--- src/rtl/qspi_flash_reader_if.sv ---
// Request/response bus of the QSPI flash reader.
// The master side issues word reads and the slave side returns the data.
interface qspi_flash_reader_if;
    logic        req_valid;
    logic        req_ready;
    logic [23:0] req_addr;
    logic        resp_valid;
    logic [31:0] resp_data;

    modport master (
        output req_valid,
        output req_addr,
        input  req_ready,
        input  resp_valid,
        input  resp_data
    );

    modport slave (
        input  req_valid,
        input  req_addr,
        output req_ready,
        output resp_valid,
        output resp_data
    );
endinterface

--- src/rtl/qspi_flash_reader.sv ---
// QSPI flash word reader.
// After reset it waits, then sends the 0xAB wake-up command. It then serves
// 32-bit little-endian word reads using Quad Output Fast Read (0x6B).
module qspi_flash_reader #(
    parameter int unsigned DUMMY_CYCLES = 8,
    parameter int unsigned INIT_WAIT    = 64
) (
    input  logic                      clk,
    input  logic                      reset,
    qspi_flash_reader_if.slave        bus,
    output logic                      flash_csn,
    output logic                      flash_sck,
    output logic [3:0]                flash_io_out,
    output logic [3:0]                flash_io_oe,
    input  logic [3:0]                flash_io_in
);
    localparam int unsigned CntW = $clog2(INIT_WAIT + 4);

    typedef enum logic [3:0] {
        StInitWait, StWake, StGap, StIdle, StCmd, StAddr, StDummy, StData, StDone
    } state_e;

    state_e          state_q, state_d;
    logic [CntW-1:0] cnt_q, cnt_d;
    logic [4:0]      cyc_q, cyc_d;
    logic [31:0]     sh_q, sh_d;
    logic [27:0]     rx_q, rx_d;
    logic            csn_q, csn_d;
    logic            sck_q, sck_d;
    logic [3:0]      io_out_q, io_out_d;
    logic [3:0]      io_oe_q, io_oe_d;
    logic            ready_q, ready_d;
    logic            resp_valid_q, resp_valid_d;
    logic [31:0]     resp_data_q, resp_data_d;
    logic [31:0]     word;

    // Nibble stream including the nibble sampled on this edge; first nibble on top.
    assign word = {rx_q, flash_io_in};

    // Next-state and registered-output logic; an SCK cycle ends on the edge where sck_q is 1.
    always_comb begin
        state_d      = state_q;
        cnt_d        = cnt_q;
        cyc_d        = cyc_q;
        sh_d         = sh_q;
        rx_d         = rx_q;
        csn_d        = csn_q;
        sck_d        = sck_q;
        io_out_d     = io_out_q;
        io_oe_d      = io_oe_q;
        ready_d      = ready_q;
        resp_valid_d = 1'b0;
        resp_data_d  = resp_data_q;

        case (state_q)
            StInitWait: begin
                if (cnt_q == CntW'(INIT_WAIT - 1)) begin
                    state_d  = StWake;
                    cnt_d    = '0;
                    cyc_d    = '0;
                    csn_d    = 1'b0;
                    io_oe_d  = 4'b0001;
                    io_out_d = 4'b0001;                // bit 7 of 0xAB
                    sh_d     = {8'hAB, 24'h000000} << 1;
                end else begin
                    cnt_d = cnt_q + 1'b1;
                end
            end
            StWake, StCmd, StAddr: begin
                sck_d = ~sck_q;
                if (sck_q) begin
                    if (state_q == StWake && cyc_q == 5'd7) begin
                        state_d  = StGap;
                        cnt_d    = '0;
                        csn_d    = 1'b1;
                        sck_d    = 1'b0;
                        io_oe_d  = 4'b0000;
                        io_out_d = 4'b0000;
                    end else if (state_q == StAddr && cyc_q == 5'd23) begin
                        state_d  = StDummy;
                        cyc_d    = '0;
                        io_oe_d  = 4'b0000;
                        io_out_d = 4'b0000;
                    end else begin
                        // Command and address form one continuous 32-bit shift.
                        io_out_d = {3'b000, sh_q[31]};
                        sh_d     = {sh_q[30:0], 1'b0};
                        if (state_q == StCmd && cyc_q == 5'd7) begin
                            state_d = StAddr;
                            cyc_d   = '0;
                        end else begin
                            cyc_d = cyc_q + 1'b1;
                        end
                    end
                end
            end
            StDummy: begin
                sck_d = ~sck_q;
                if (sck_q) begin
                    if (cyc_q == 5'(DUMMY_CYCLES - 1)) begin
                        state_d = StData;
                        cyc_d   = '0;
                    end else begin
                        cyc_d = cyc_q + 1'b1;
                    end
                end
            end
            StData: begin
                sck_d = ~sck_q;
                if (sck_q) begin
                    rx_d = word[27:0];
                    if (cyc_q == 5'd7) begin
                        state_d      = StDone;
                        csn_d        = 1'b1;
                        sck_d        = 1'b0;
                        resp_valid_d = 1'b1;
                        resp_data_d  = {word[7:0], word[15:8], word[23:16], word[31:24]};
                    end else begin
                        cyc_d = cyc_q + 1'b1;
                    end
                end
            end
            StDone: begin
                state_d = StGap;
                cnt_d   = '0;
            end
            StGap: begin
                if (cnt_q == CntW'(3)) begin
                    state_d = StIdle;
                    ready_d = 1'b1;
                end else begin
                    cnt_d = cnt_q + 1'b1;
                end
            end
            StIdle: begin
                if (bus.req_valid && ready_q) begin
                    state_d  = StCmd;
                    ready_d  = 1'b0;
                    cyc_d    = '0;
                    csn_d    = 1'b0;
                    sck_d    = 1'b0;
                    io_oe_d  = 4'b0001;
                    io_out_d = 4'b0000;                // bit 7 of 0x6B
                    sh_d     = {8'h6B, bus.req_addr} << 1;
                end
            end
            default: state_d = StInitWait;
        endcase
    end

    // State and output registers; reset returns the pins to idle at once.
    always_ff @(posedge clk or posedge reset) begin
        if (reset) begin
            state_q      <= StInitWait;
            cnt_q        <= '0;
            cyc_q        <= '0;
            sh_q         <= '0;
            rx_q         <= '0;
            csn_q        <= 1'b1;
            sck_q        <= 1'b0;
            io_out_q     <= 4'b0000;
            io_oe_q      <= 4'b0000;
            ready_q      <= 1'b0;
            resp_valid_q <= 1'b0;
            resp_data_q  <= '0;
        end else begin
            state_q      <= state_d;
            cnt_q        <= cnt_d;
            cyc_q        <= cyc_d;
            sh_q         <= sh_d;
            rx_q         <= rx_d;
            csn_q        <= csn_d;
            sck_q        <= sck_d;
            io_out_q     <= io_out_d;
            io_oe_q      <= io_oe_d;
            ready_q      <= ready_d;
            resp_valid_q <= resp_valid_d;
            resp_data_q  <= resp_data_d;
        end
    end

    assign flash_csn      = csn_q;
    assign flash_sck      = sck_q;
    assign flash_io_out   = io_out_q;
    assign flash_io_oe    = io_oe_q;
    assign bus.req_ready  = ready_q;
    assign bus.resp_valid = resp_valid_q;
    assign bus.resp_data  = resp_data_q;
endmodule

--- src/flat_wrapper.sv ---
// flat-port wrapper written by rule: the top's interface ports become plain ports
module qspi_flash_reader_flat 
#(
    parameter int unsigned DUMMY_CYCLES = 8,
    parameter int unsigned INIT_WAIT    = 64
)
  (clk, reset, flash_csn, flash_sck, flash_io_out, flash_io_oe, flash_io_in, bus_req_valid, bus_req_addr, bus_req_ready, bus_resp_valid, bus_resp_data);
  qspi_flash_reader_if bus_i ();
  input  logic clk;
  input  logic reset;
  output logic flash_csn;
  output logic flash_sck;
  output logic [3:0] flash_io_out;
  output logic [3:0] flash_io_oe;
  input  logic [3:0] flash_io_in;
  input wire logic [$bits(bus_i.req_valid)-1:0] bus_req_valid;
  input wire logic [$bits(bus_i.req_addr)-1:0] bus_req_addr;
  output wire logic [$bits(bus_i.req_ready)-1:0] bus_req_ready;
  output wire logic [$bits(bus_i.resp_valid)-1:0] bus_resp_valid;
  output wire logic [$bits(bus_i.resp_data)-1:0] bus_resp_data;
  assign bus_i.req_valid = bus_req_valid;
  assign bus_i.req_addr = bus_req_addr;
  assign bus_req_ready = bus_i.req_ready;
  assign bus_resp_valid = bus_i.resp_valid;
  assign bus_resp_data = bus_i.resp_data;
  qspi_flash_reader #(.DUMMY_CYCLES(DUMMY_CYCLES), .INIT_WAIT(INIT_WAIT)) u_core (.clk(clk), .reset(reset), .bus(bus_i), .flash_csn(flash_csn), .flash_sck(flash_sck), .flash_io_out(flash_io_out), .flash_io_oe(flash_io_oe), .flash_io_in(flash_io_in));
endmodule
--- config.mk ---
export PLATFORM = ihp-sg13g2
export DESIGN_NAME = qspi_flash_reader_flat
export DESIGN_NICKNAME = d
export VERILOG_FILES = /design/src/rtl/qspi_flash_reader_if.sv /design/src/rtl/qspi_flash_reader.sv /design/src/flat_wrapper.sv
export SDC_FILE = /design/constraint.sdc
export NUM_CORES = 1
export LEC_CHECK = 0
export ABC_AREA = 1
export BUFFER_PORTS_ARGS = -buffer_cell sg13g2_buf_2
export CORE_MARGIN = 22
export CORE_UTILIZATION = 59
export CTS_BUF_LIST = sg13g2_buf_8
export CTS_CLUSTER_SIZE = 6
export DETAILED_ROUTE_END_ITERATION = 6
export PLACE_DENSITY_LB_ADDON = 0.12
export SYNTH_ARGS = -nofsm -noshare
export SYNTH_HDL_FRONTEND = slang
export SYNTH_SLANG_ARGS = --single-unit
--- constraint.sdc ---
create_clock -name clk -period 3.3 [get_ports clk]
set_input_delay 0.165 -clock clk [delete_from_list [all_inputs] [get_ports clk]]
set_output_delay 0.165 -clock clk [all_outputs]
set_load 0.01 [all_outputs]
==> impl_results.md, run 1 <==
* Status: finished with violations
* Violated checks: fanout limit
* Chip width at around 180 um
* Worst r2r src: u_core.cnt_q[0]
* Routed wire length per instance at 22.9 um
* Largest family of logic cells by synthesized area: simple AND/OR/NAND/NOR gates
* Pre-CTS WS at about 1.6 ns
* Post-synthesis xor/xnor area fraction at 0.00706
* Hold Vio Cnt, Final at 0
* Number of placed I/O pins at 75
* Vias at 4858
* Final Wtd Congestion at 0.542
* P&R area growth vs syn at 17.2%
* Crit-path cells: nand2_2 > nor3_2 > nand4_1 > a21oi_1 > buf_1 > buf_1 > buf_1 > nand4_1 > nand2_1
* Crit path to: u_core.sh_q[27]
* Root buf cell: buf_8
* Mux share of post-synthesis cell area at 0
* Synthesis warning total at 1
* Gr ovfl total at 0
* Most frequent CP cell: buf_1
* Fmax at about 570 MHz
* Post-route cell area at between 10000 and 15000 um^2
* Most used DFF post-synth: dfrbpq_1
* Hpwl dp at between 10000 and 15000 um
* Fin crit period at 1.74 ns
* Max-cap violations at 0
* Mapped Cells at 679
* Critical path type: reg2reg
* Clk_skew at between 0.009 and 0.01 ns
* Cell Rows at 34
* Worst R2R Setup Slack at 1.56 ns
* Layout Utilization at 0.713
* Share of post-route cells with drive strength above 1 at 0.166
* H-tree depth at 5
* Period utilization at 0.528
* Post-CTS sizing at 0
* Pleak at 0.380 uW
* Slew HR at 0.877
* Synth cell types at 29
* Top cell type's share of synthesized area at 0.538
* CTS sink cnt at approximately 110
* Die height at between 150 and 200 um
* Data required, critical path at 3.47 ns
* Vias in the first global route at approximately 5000
* Clk buf depth at 3
* Simple-Gate Fraction of Synth Area at 0.263
* Initial antenna violation count at 0
* Syn_area_per_cell at 15.1 um^2
* Synth top area cells: dfrbpq_1, nand2_1, o21ai_1
* Worst EP arrival at 1.92 ns
* Core box area at about 17000 um^2
* Post-synthesis compound-gate area fraction at 0.0949
* Final WS setup at 1.56 ns
* Setup_tns at 0 ns
* Tightest Pin Transition at 0.309 ns
* # DRC at 0
* Hold Crit Class: in2reg
* Diodes inserted at 0
* Slowest-stage cell, CP: dfrbpq_1
* Synth cell count leaders: nand2_1, dfrbpq_1, o21ai_1
* Max-fanout violation count at 1
* CP max stage delay at 0.23 ns
* First-pass GRT wire length at 30700 um
* Dpl cell area at 10800 um^2
* DR iter-0 viols at 253
* Total die area at 31000 um^2
* Worst-Skew Late Latency at 0.30 ns
* Final Setup Violations at 0
* Largest area contributor in the netlist: dfrbpq_1
* RSZ-0062 raised after global routing: no
* Worst R2R End: u_core.sh_q[27]
* Cell with the most instances after synthesis: nand2_1
* Post-CTS Setup Repair Bufs at 0
* TritonCTS Buffers at 49
* Router iterations before antenna repair at 4
* Starting density of the core at 0.608
* Pwr dens at 288 nW/um^2
* Hold-fix buffer count after cts at 0
* CP max FO at 8
* Routed Wire Length at roughly 19000 um
* Mapped cell area at 10300 um^2
* Slew Limit Fails at 0
* IO Port Bufs at roughly 70
* Final ANT Viol Nets at 0
* Post-synthesis register bit count at approximately 110
* Worst-case reg-to-reg path depth at 9
* Largest net degree at the start of global routing at 17
* Vias per cell at 5.83
* N_taps at 0
* # nets final at 851
* Worst setup SP type: register
* Seq/Total Area, Yosys at 0.538
* CTS tree: built
* Total track usage at 0.0848
* CTS clk-pin slew, worst paths at 0.02 ns
* Max VDD drop at 10.4 mV
* CP startpoint: u_core.cnt_q[0]
* Kind of end point of the critical path: register
[layer usage]
metal   GRT usage  wire [um]  share of wire  vias to the layer above
Metal3      0.135       8580           0.45                      128
Metal1          -          -              -                     2546
Metal2      0.213       9930           0.52                     2182
Metal5          0          4        0.00021                        -
Metal4          0        574          0.030                        2
[final cells by class]
class	instances	area, um^2
clock inverters	15	81.6
tie cells	6	43.5
clock buffers	49	1160
flip-flops and latches	113	5540
fillers	792	4850
multi-input cells	445	3750
repair buffers	132	1080
inverters	73	401
[power breakdown]
group / switching (uW) / internal, uW
clock: 506 / 1100
combinational: 24.4 / 12.3
sequential: 0 / 1830
total: 530 / 2940
[cell usage in the layout (no fill, tap or decap), types with 2 or more instances in the layout]
cell type,instances
a21oi_1,14
a22oi_1,3
buf_1,64
buf_2,68
buf_8,49
dfrbpq_1,113
inv_1,86
inv_2,2
nand2_1,203
nand2_2,7
nand2b_1,8
nand3_1,16
nand4_1,33
nor2_1,41
nor2_2,6
nor2b_1,6
nor2b_2,2
nor3_1,6
nor3_2,2
o21ai_1,87
tielo,6
xnor2_1,5
[worst min path at each step]
stage	from	to	depth (start not counted)	slack, ns
4_1_cts	flash_io_in[3]	u_core.bus.resp_data[27]	3	0.06
3_5_place_dp	u_core.rx_q[13]	u_core.rx_q[17]	2	0.27
5_1_grt	flash_io_in[3]	u_core.bus.resp_data[27]	3	0.06
6_report	flash_io_in[1]	u_core.rx_q[1]	3	0.08
2_1_floorplan	u_core.flash_csn	u_core.flash_csn	2	0.27
3_3_place_gp	u_core.rx_q[10]	u_core.rx_q[14]	2	0.27
[critical path, delay by kind of cell (launching register included)]
kind	cells	cell delay [ns]
AND/OR/NAND/NOR	5	0.65
flip-flops	1	0.23
buffers and inverters	3	0.58
AO/OA/AOI/OAI	1	0.18
[cells by family (layout without fill, tap and decap cells)]
group           Yosys count  after routing
compound gates          106            106
xor+xnor                  5              5
buf+inv                 120            269
flops                   113            113
other cells               1              6
simple gates            334            334
[state kept, by name (all words and copies together), names as in the netlist]
| signal | count |
|---|---|
| u_core.bus.resp_data | 32 |
| u_core.cyc_q | 5 |
| u_core.flash_sck | 1 |
| u_core.bus.resp_valid | 1 |
| u_core.bus.req_ready | 1 |
| u_core.rx_q | 28 |
| u_core.flash_csn | 1 |
| u_core.flash_io_oe | 1 |
| u_core.state_q | 4 |
| u_core.cnt_q | 7 |
| u_core.sh_q | 31 |
| u_core.flash_io_out | 1 |
[stage by stage]
step	std cells	total power (uW)	hold slack (ns)
2_1_floorplan	684	1870	0.268
3_3_place_gp	769	1880	0.274
3_5_place_dp	769	1880	0.273
4_1_cts	833	3480	0.0573
5_1_grt	833	3560	0.0570
6_report	833	3470	0.0769
Note: power is estimated with default switching activity, not from simulation.
==> run 2: changes to the inputs <==
Settings changed: ABC_AREA 1 to 0, CORE_UTILIZATION 59 to 53.
Clock period 3.3 ns to 1.6 ns, I/O delays scaled along.
==> impl_results.md, run 2 <==
* Status: finished with violations
* Violated checks: fanout limit
* Synth cell count leaders: dfrbpq_1, mux2_1, o21ai_1
* Max-fanout violation count at 1 (unchanged)
* Worst setup SP type: register
* Post-synthesis register bit count at 113 (unchanged)
* Hold Crit Class: in2reg
* Synthesis warning total at 1 (unchanged)
* CP startpoint: u_core.cnt_q[0]
* H-tree depth at 5 (unchanged)
* TritonCTS Buffers at 49 (unchanged)
* Starting density of the core at 0.542 (-0.0667)
* Vias at 4091 (-16%)
* Mapped cell area at 9670 um^2 (-6.0%)
* Worst-case reg-to-reg path depth at 8 (-1)
* Mapped Cells at 484 (-29%)
* Total die area at 32100 um^2 (+3.5%)
* Data required, critical path at 1.77 ns (-1.70 ns)
* Diodes inserted at 0 (unchanged)
* Worst r2r src: u_core.cnt_q[0]
* CTS sink cnt at 113 (unchanged)
* # nets final at 694 (-18%)
* CP max FO at 8 (unchanged)
* Router iterations before antenna repair at 4 (unchanged)
* Routed Wire Length at 17600 um (-7.7%)
* Pwr dens at 907 nW/um^2 (+210%)
* # DRC at 0 (unchanged)
* Core box area at 17800 um^2 (+5.6%)
* Kind of end point of the critical path: register
* Largest area contributor in the netlist: dfrbpq_1
* Chip width at 179 um (+1.7%)
* Flip-flop count of the largest register after layout at 32 (unchanged)
* Pleak at 0.463 uW (+22%)
* Worst-Skew Late Latency at 0.29 ns (about the same)
* Slew HR at 0.898 (+0.0212)
* Gr ovfl total at 0 (unchanged)
* Hpwl dp at 12200 um (-14%)
* Number of placed I/O pins at 75 (unchanged)
* Slew Limit Fails at 0 (unchanged)
* Synth top area cells: dfrbpq_1, mux2_1, o21ai_1
* Final ANT Viol Nets at 0 (unchanged)
* Initial antenna violation count at 0 (unchanged)
* CTS clk-pin slew, worst paths at 0.02 ns (about the same)
* Worst Hold Margin at 0.0265 ns (-0.0504 ns)
* Syn_area_per_cell at 20.0 um^2 (+32%)
* Root buf cell: buf_8
* Seq/Total Area, Yosys at 0.573 (+0.0344)
* Pre-CTS WS at 0.152 ns (-1.41 ns)
* Final WS setup at 0.132 ns (-1.42 ns)
* IO Port Bufs at 68 (unchanged)
* Final Wtd Congestion at 0.538 (-0.79%)
* Crit path buf inv count at 2 (-1)
* Top cell type's share of synthesized area at 0.573 (+0.0344)
* Slowest-stage cell, CP: dfrbpq_1
* Most frequent cells in the layout: dfrbpq_1, buf_2, mux2_1
* Internal at 8170 uW (+180%)
* Die height at 179 um (+1.7%)
* Worst EP arrival at 1.63 ns (-0.29 ns)
* Max-cap violations at 0 (unchanged)
* Top delay family on crit path: simple AND/OR/NAND/NOR gates
* Share of post-route cells with drive strength above 1 at 0.210 (+0.0444)
* First-pass GRT wire length at 28600 um (-6.8%)
* Vias per cell at 6.05 (+3.8%)
* Vias in the first global route at 4425 (-12%)
* Hold path startpoint: bus_req_addr[5]
* Clk pwr share at 0.305 (-0.157)
* Commonest non-fill, non-tap cell in the layout: dfrbpq_1
* Post-CTS sizing at 0 (unchanged)
* Hold Path Depth at 3 (unchanged)
* CTS tree: built
* Routed wire length per instance at 26.1 um (+14%)
* Final Setup Violations at 0 (unchanged)
* Metal3 routed WL at 7550 um (-12%)
* Fmax at 681 MHz (+19%)
* Flop pwr share at 0.485 (-0.043)
* Setup_tns at 0 ns (unchanged)
* Period utilization at 0.917 (+0.389)
* Synth cell types at 35 (+21%)
* N_taps at 0 (unchanged)
* DR iter-0 viols at 216 (-15%)
* Largest net degree at the start of global routing at 17 (unchanged)
* Power share of the combinational group at 0.210 (+0.199)
* Crit-path cells: nand3_1 > nor3_1 > or3_1 > and3_1 > buf_4 > buf_1 > nor2_1 > a21oi_1
* Critical path type: reg2reg
* Max VDD drop at 9.52 mV (-8.7%)
* Psw at 2660 uW (+400%)
* Tightest Pin Transition at 0.256 ns (-0.0532 ns)
* Fin crit period at 1.47 ns (-0.276 ns)
* Clk buf depth at 3 (unchanged)
* Most used DFF post-synth: dfrbpq_1
* Switching part of the total power at 0.246 (+0.0928)
* Clk_skew at 0.00563 ns (-0.00393 ns)
* DRT Metal2 WL at 9720 um (-2.1%)
* Levels on crit path at 8 (-1)
* Metal4 wire len at 350 um (-39%)
* Hold Vio Cnt, Final at 0 (unchanged)
* P&R area growth vs syn at 23.5%
* CP max stage delay at 0.24 ns (about the same)
* Total track usage at 0.0783 (-0.00646)
* Cell Rows at 35 (+2.9%)
* Cell with the most instances after synthesis: dfrbpq_1
run 2: worst paths after layout:
path	to	slack, ns
setup / recovery	u_core.sh_q[18]	0.13
hold / removal	u_core.sh_q[6]	0.03
setup reg to reg	u_core.sh_q[18]	0.13
hold reg to reg	u_core.sh_q[29]	0.29
max in group asynchronous	u_core.bus.resp_data[1]	0.98
min in group asynchronous	u_core.sh_q[11]	0.05
run 2: cell families (layout without fill, tap and decap cells):
logic type | Yosys count | after routing | synth area share
mux | 62 | 62 | 0.116
other cells | 1 | 6 | 0.000751
buf+inv | 61 | 248 | 0.0743
simple gates | 131 | 131 | 0.119
xor+xnor | 3 | 3 | 0.00451
compound gates | 113 | 113 | 0.112
flops | 113 | 113 | 0.573
run 2: worst register-to-register path: stages (launching register included):
cell and delay (ns):
dfrbpq_1 0.24, nand3_1 0.17, nor3_1 0.20, or3_1 0.14, and3_1 0.20, buf_4 0.15
buf_1 0.13, nor2_1 0.05, a21oi_1 0.07
run 2: timing repair:
action | 4_1_cts | 5_1_grt
hold buffers | 25 | 0
setup buffers | 0 | 1
endpoints found under the hold margin | 29 | 0
endpoints found under the setup margin | 0 | 1
run 2: per-stage QoR:
step | power [uW] | area, um^2 | util | std cells
finish | 10800 | 11900 | 0.669 | 676
global route | 11300 | 11900 | 0.669 | 676
CTS | 10800 | 11900 | 0.668 | 675
detailed placement | 7490 | 10300 | 0.576 | 586
global placement | 7410 | 10300 | 0.576 | 586
floorplan | 7200 | 9710 | - | 489
run 2: cell type report:
| type | count | area (um^2) |
|---|---|---|
| clock buffer | 49 | 1160 |
| sequential | 113 | 5540 |
| fill | 838 | 5910 |
| inverter | 18 | 105 |
| clock inverter | 15 | 81.6 |
| tie | 6 | 43.5 |
| multi-input combinational | 309 | 3410 |
| timing repair buffer | 166 | 1610 |
run 2: power by group through the flow:
stage,clock network [uW],logic (uW),registers (uW)
4_1_cts,3330,2270,5250
2_1_floorplan,0,2070,5130
6_report,3300,2280,5250
5_1_grt,3480,2550,5320
3_5_place_dp,0,2220,5270
3_3_place_gp,0,2150,5250
run 2: layer usage:
layer,vias to the layer above,share of wire,track usage
Metal4,0,0.020,0.000721
Metal2,1875,0.55,0.204
Metal3,70,0.43,0.119
Metal5,-,0,0
Metal1,2146,-,-
==> run 3: changes to the inputs <==
Settings changed: CELL_PAD_IN_SITES_DETAIL_PLACEMENT set to 0, CELL_PAD_IN_SITES_GLOBAL_PLACEMENT set to 2, CORE_UTILIZATION 53 to 37.
==> impl_results.md, run 3 (synthesized netlist as in run 2, its figures left out) <==
* Status: finished with violations
* Violated checks: fanout limit
* TritonCTS Buffers at 49 (unchanged)
* Worst EP arrival at 1.61 ns (-0.02 ns)
* Die height at 206 um (+15%)
* Final ANT Viol Nets at 0 (unchanged)
* CTS tree: built
* Final Setup Violations at 0 (unchanged)
* Clk buf depth at 3 (unchanged)
* # nets final at 696 (+0.29%)
* Max-fanout violation count at 1 (unchanged)
* Setup_tns at 0 ns (unchanged)
* CTS clk-pin slew, worst paths at 0.02 ns (about the same)
* Worst R2R End: u_core.cyc_q[1]
* Pre-CTS WS at 0.127 ns (-0.0245 ns)
* Most Crowded Layer GR: Metal2
* Core box area at 25600 um^2 (+43%)
* IO Port Bufs at 68 (unchanged)
* Power share of the combinational group at 0.214 (+0.004)
* Final cell count without fillers at 678 (+0.30%)
* Most frequent cells in the layout: dfrbpq_1, buf_2, mux2_1
* Worst setup SP type: register
* Hold Crit Class: in2reg
* Tightest Pin Transition at 0.261 ns (+0.00432 ns)
* Root buf cell: buf_8
* Total track usage at 0.0576 (-0.0208)
* Routed Wire Length at 17700 um (+0.61%)
* # DRC at 0 (unchanged)
* Routed wire length per instance at 26.1 um (+0.32%)
* P&R area growth vs syn at 23.9%
* Flop pwr share at 0.484 (about the same)
* Grt Metal2 use at 0.148 (-0.0565)
* First-pass GRT wire length at 28200 um (-1.4%)
* Worst R2R Setup Slack at 0.15 ns (+0.02 ns)
* Initial antenna violation count at 0 (unchanged)
* Psw at 2660 uW (+0.22%)
* N_taps at 0 (unchanged)
* Data required, critical path at 1.76 ns (about the same)
* Final Wtd Congestion at 0.504 (-6.4%)
* Vias at 3933 (-3.9%)
* Hold Vio Cnt, Final at 0 (unchanged)
* Kind of end point of the critical path: register
* Hold EP: u_core.sh_q[6]
* Starting density of the core at 0.378 (-0.164)
* Slew HR at 0.896 (-0.00172)
* Flip-flop count of the largest register after layout at 32 (unchanged)
* Internal at 8200 uW (+0.42%)
* Total die area at 42300 um^2 (+32%)
* Router iterations before antenna repair at 4 (unchanged)
* Layout Utilization at 0.468 (-0.201)
* Max VDD drop at 8.15 mV (-14%)
* Placed Cells at 587 (+0.17%)
* Pleak at 0.933 uW (+100%)
* GR Util Metal4 at 0 (-0.000721)
* Switching part of the total power at 0.245 (-0.000362)
* Fmax at 690 MHz (+1.2%)
* Diodes inserted at 0 (unchanged)
* Number of placed I/O pins at 75 (unchanged)
* Slew Limit Fails at 0 (unchanged)
* Hold path startpoint: bus_req_addr[5]
* Global routing usage on Metal3 at 0.0894 (-0.0296)
* Pwr dens at 908 nW/um^2 (about the same)
* Hold Path Depth at 3 (unchanged)
* H-tree depth at 5 (unchanged)
* Chip width at 206 um (+15%)
* CTS sink cnt at 113 (unchanged)
* Hpwl dp at 12900 um (+6.3%)
* Critical path type: reg2reg
* CP max FO at 7 (-1)
* Clk pwr share at 0.302 (-0.003)
* Period utilization at 0.906 (-0.0110)
* RSZ-0062 raised after global routing: no
* Largest net degree at the start of global routing at 17 (unchanged)
* Vias per cell at 5.80 (-4.1%)
* Worst r2r src: u_core.cnt_q[1]
* Cell Rows at 42 (+20%)
* Commonest non-fill, non-tap cell in the layout: dfrbpq_1
* Pwr Total at 10900 uW (+0.37%)
* DR iter-0 viols at 114 (-47%)
* Clk_skew at 0.00466 ns (-0.000969 ns)
* Final WS setup at 0.150 ns (+0.0176 ns)
* Gr ovfl total at 0 (unchanged)
* Vias in the first global route at 4232 (-4.4%)
* Max-cap violations at 0 (unchanged)
* Fin crit period at 1.45 ns (-0.0176 ns)
* Worst-Skew Late Latency at 0.30 ns (about the same)
* Share of post-route cells with drive strength above 1 at 0.212 (+0.00233)
* Worst-case reg-to-reg path depth at 7 (-1)
## run 3: cell count changes in the layout (fill, tap and decap cells not counted)
cell	delta
buf_4	+1
dlygate4sd3_1	+1
nor3_1	-1
nor3_2	+1
## run 3: metal layers
layer | vias up | routed length [um]
Metal1 | 2153 | -
Metal2 | 1754 | 9970
Metal3 | 26 | 7660
Metal4 | 0 | 90
Metal5 | - | 0
## run 3: how the worst max path moves through the flow
| stage | startpoint | to | cells past startpoint |
|---|---|---|---|
| 4_1_cts | u_core.state_q[0] | u_core.bus.resp_data[30] | 7 |
| 6_report | u_core.cnt_q[1] | u_core.cyc_q[1] | 7 |
| 3_3_place_gp | u_core.state_q[0] | u_core.bus.resp_data[30] | 7 |
| 2_1_floorplan | reset | u_core.bus.req_ready | 1 |
| 3_5_place_dp | u_core.state_q[0] | u_core.bus.resp_data[26] | 7 |
| 5_1_grt | u_core.state_q[0] | u_core.bus.resp_data[15] | 7 |
## run 3: what timing repair did
action,CTS,global route
endpoints found under the hold margin,28,2
gates resized for setup,0,3
setup buffers,0,1
setup endpoints to repair,0,11
hold buffers,24,2
## run 3: layout make-up
class	count	area [um^2]
inverters	18	105
fillers	1497	13600
tie cells	6	43.5
clock inverters	15	81.6
multi-input cells	309	3410
repair buffers	168	1640
clock buffers	49	1160
flip-flops and latches	113	5540
## run 3: power groups by stage
stage / sequential, uW / clock, uW / combinational, uW
after detailed placement: 5290 / 0 / 2290
final: 5260 / 3280 / 2330
after global placement: 5290 / 0 / 2280
after global routing: 5340 / 3490 / 2630
after floorplan: 5130 / 0 / 2070
after CTS: 5270 / 3330 / 2330
## run 3: worst max-delay path, cell delays in order (launching register included)
cell and delay [ns]:
dfrbpq_1 0.23, nand3_1 0.17, or2_1 0.17, o21ai_1 0.16, nand4_1 0.16, buf_2 0.15
or2_1 0.17, o21ai_1 0.11
## run 3: through the flow
stage,hold slack (ns),cell area (um^2)
2_1_floorplan,0.179,9710
3_3_place_gp,0.255,10300
3_5_place_dp,0.257,10300
4_1_cts,0.000107,11900
5_1_grt,0.0131,12000
6_report,0.0310,12000
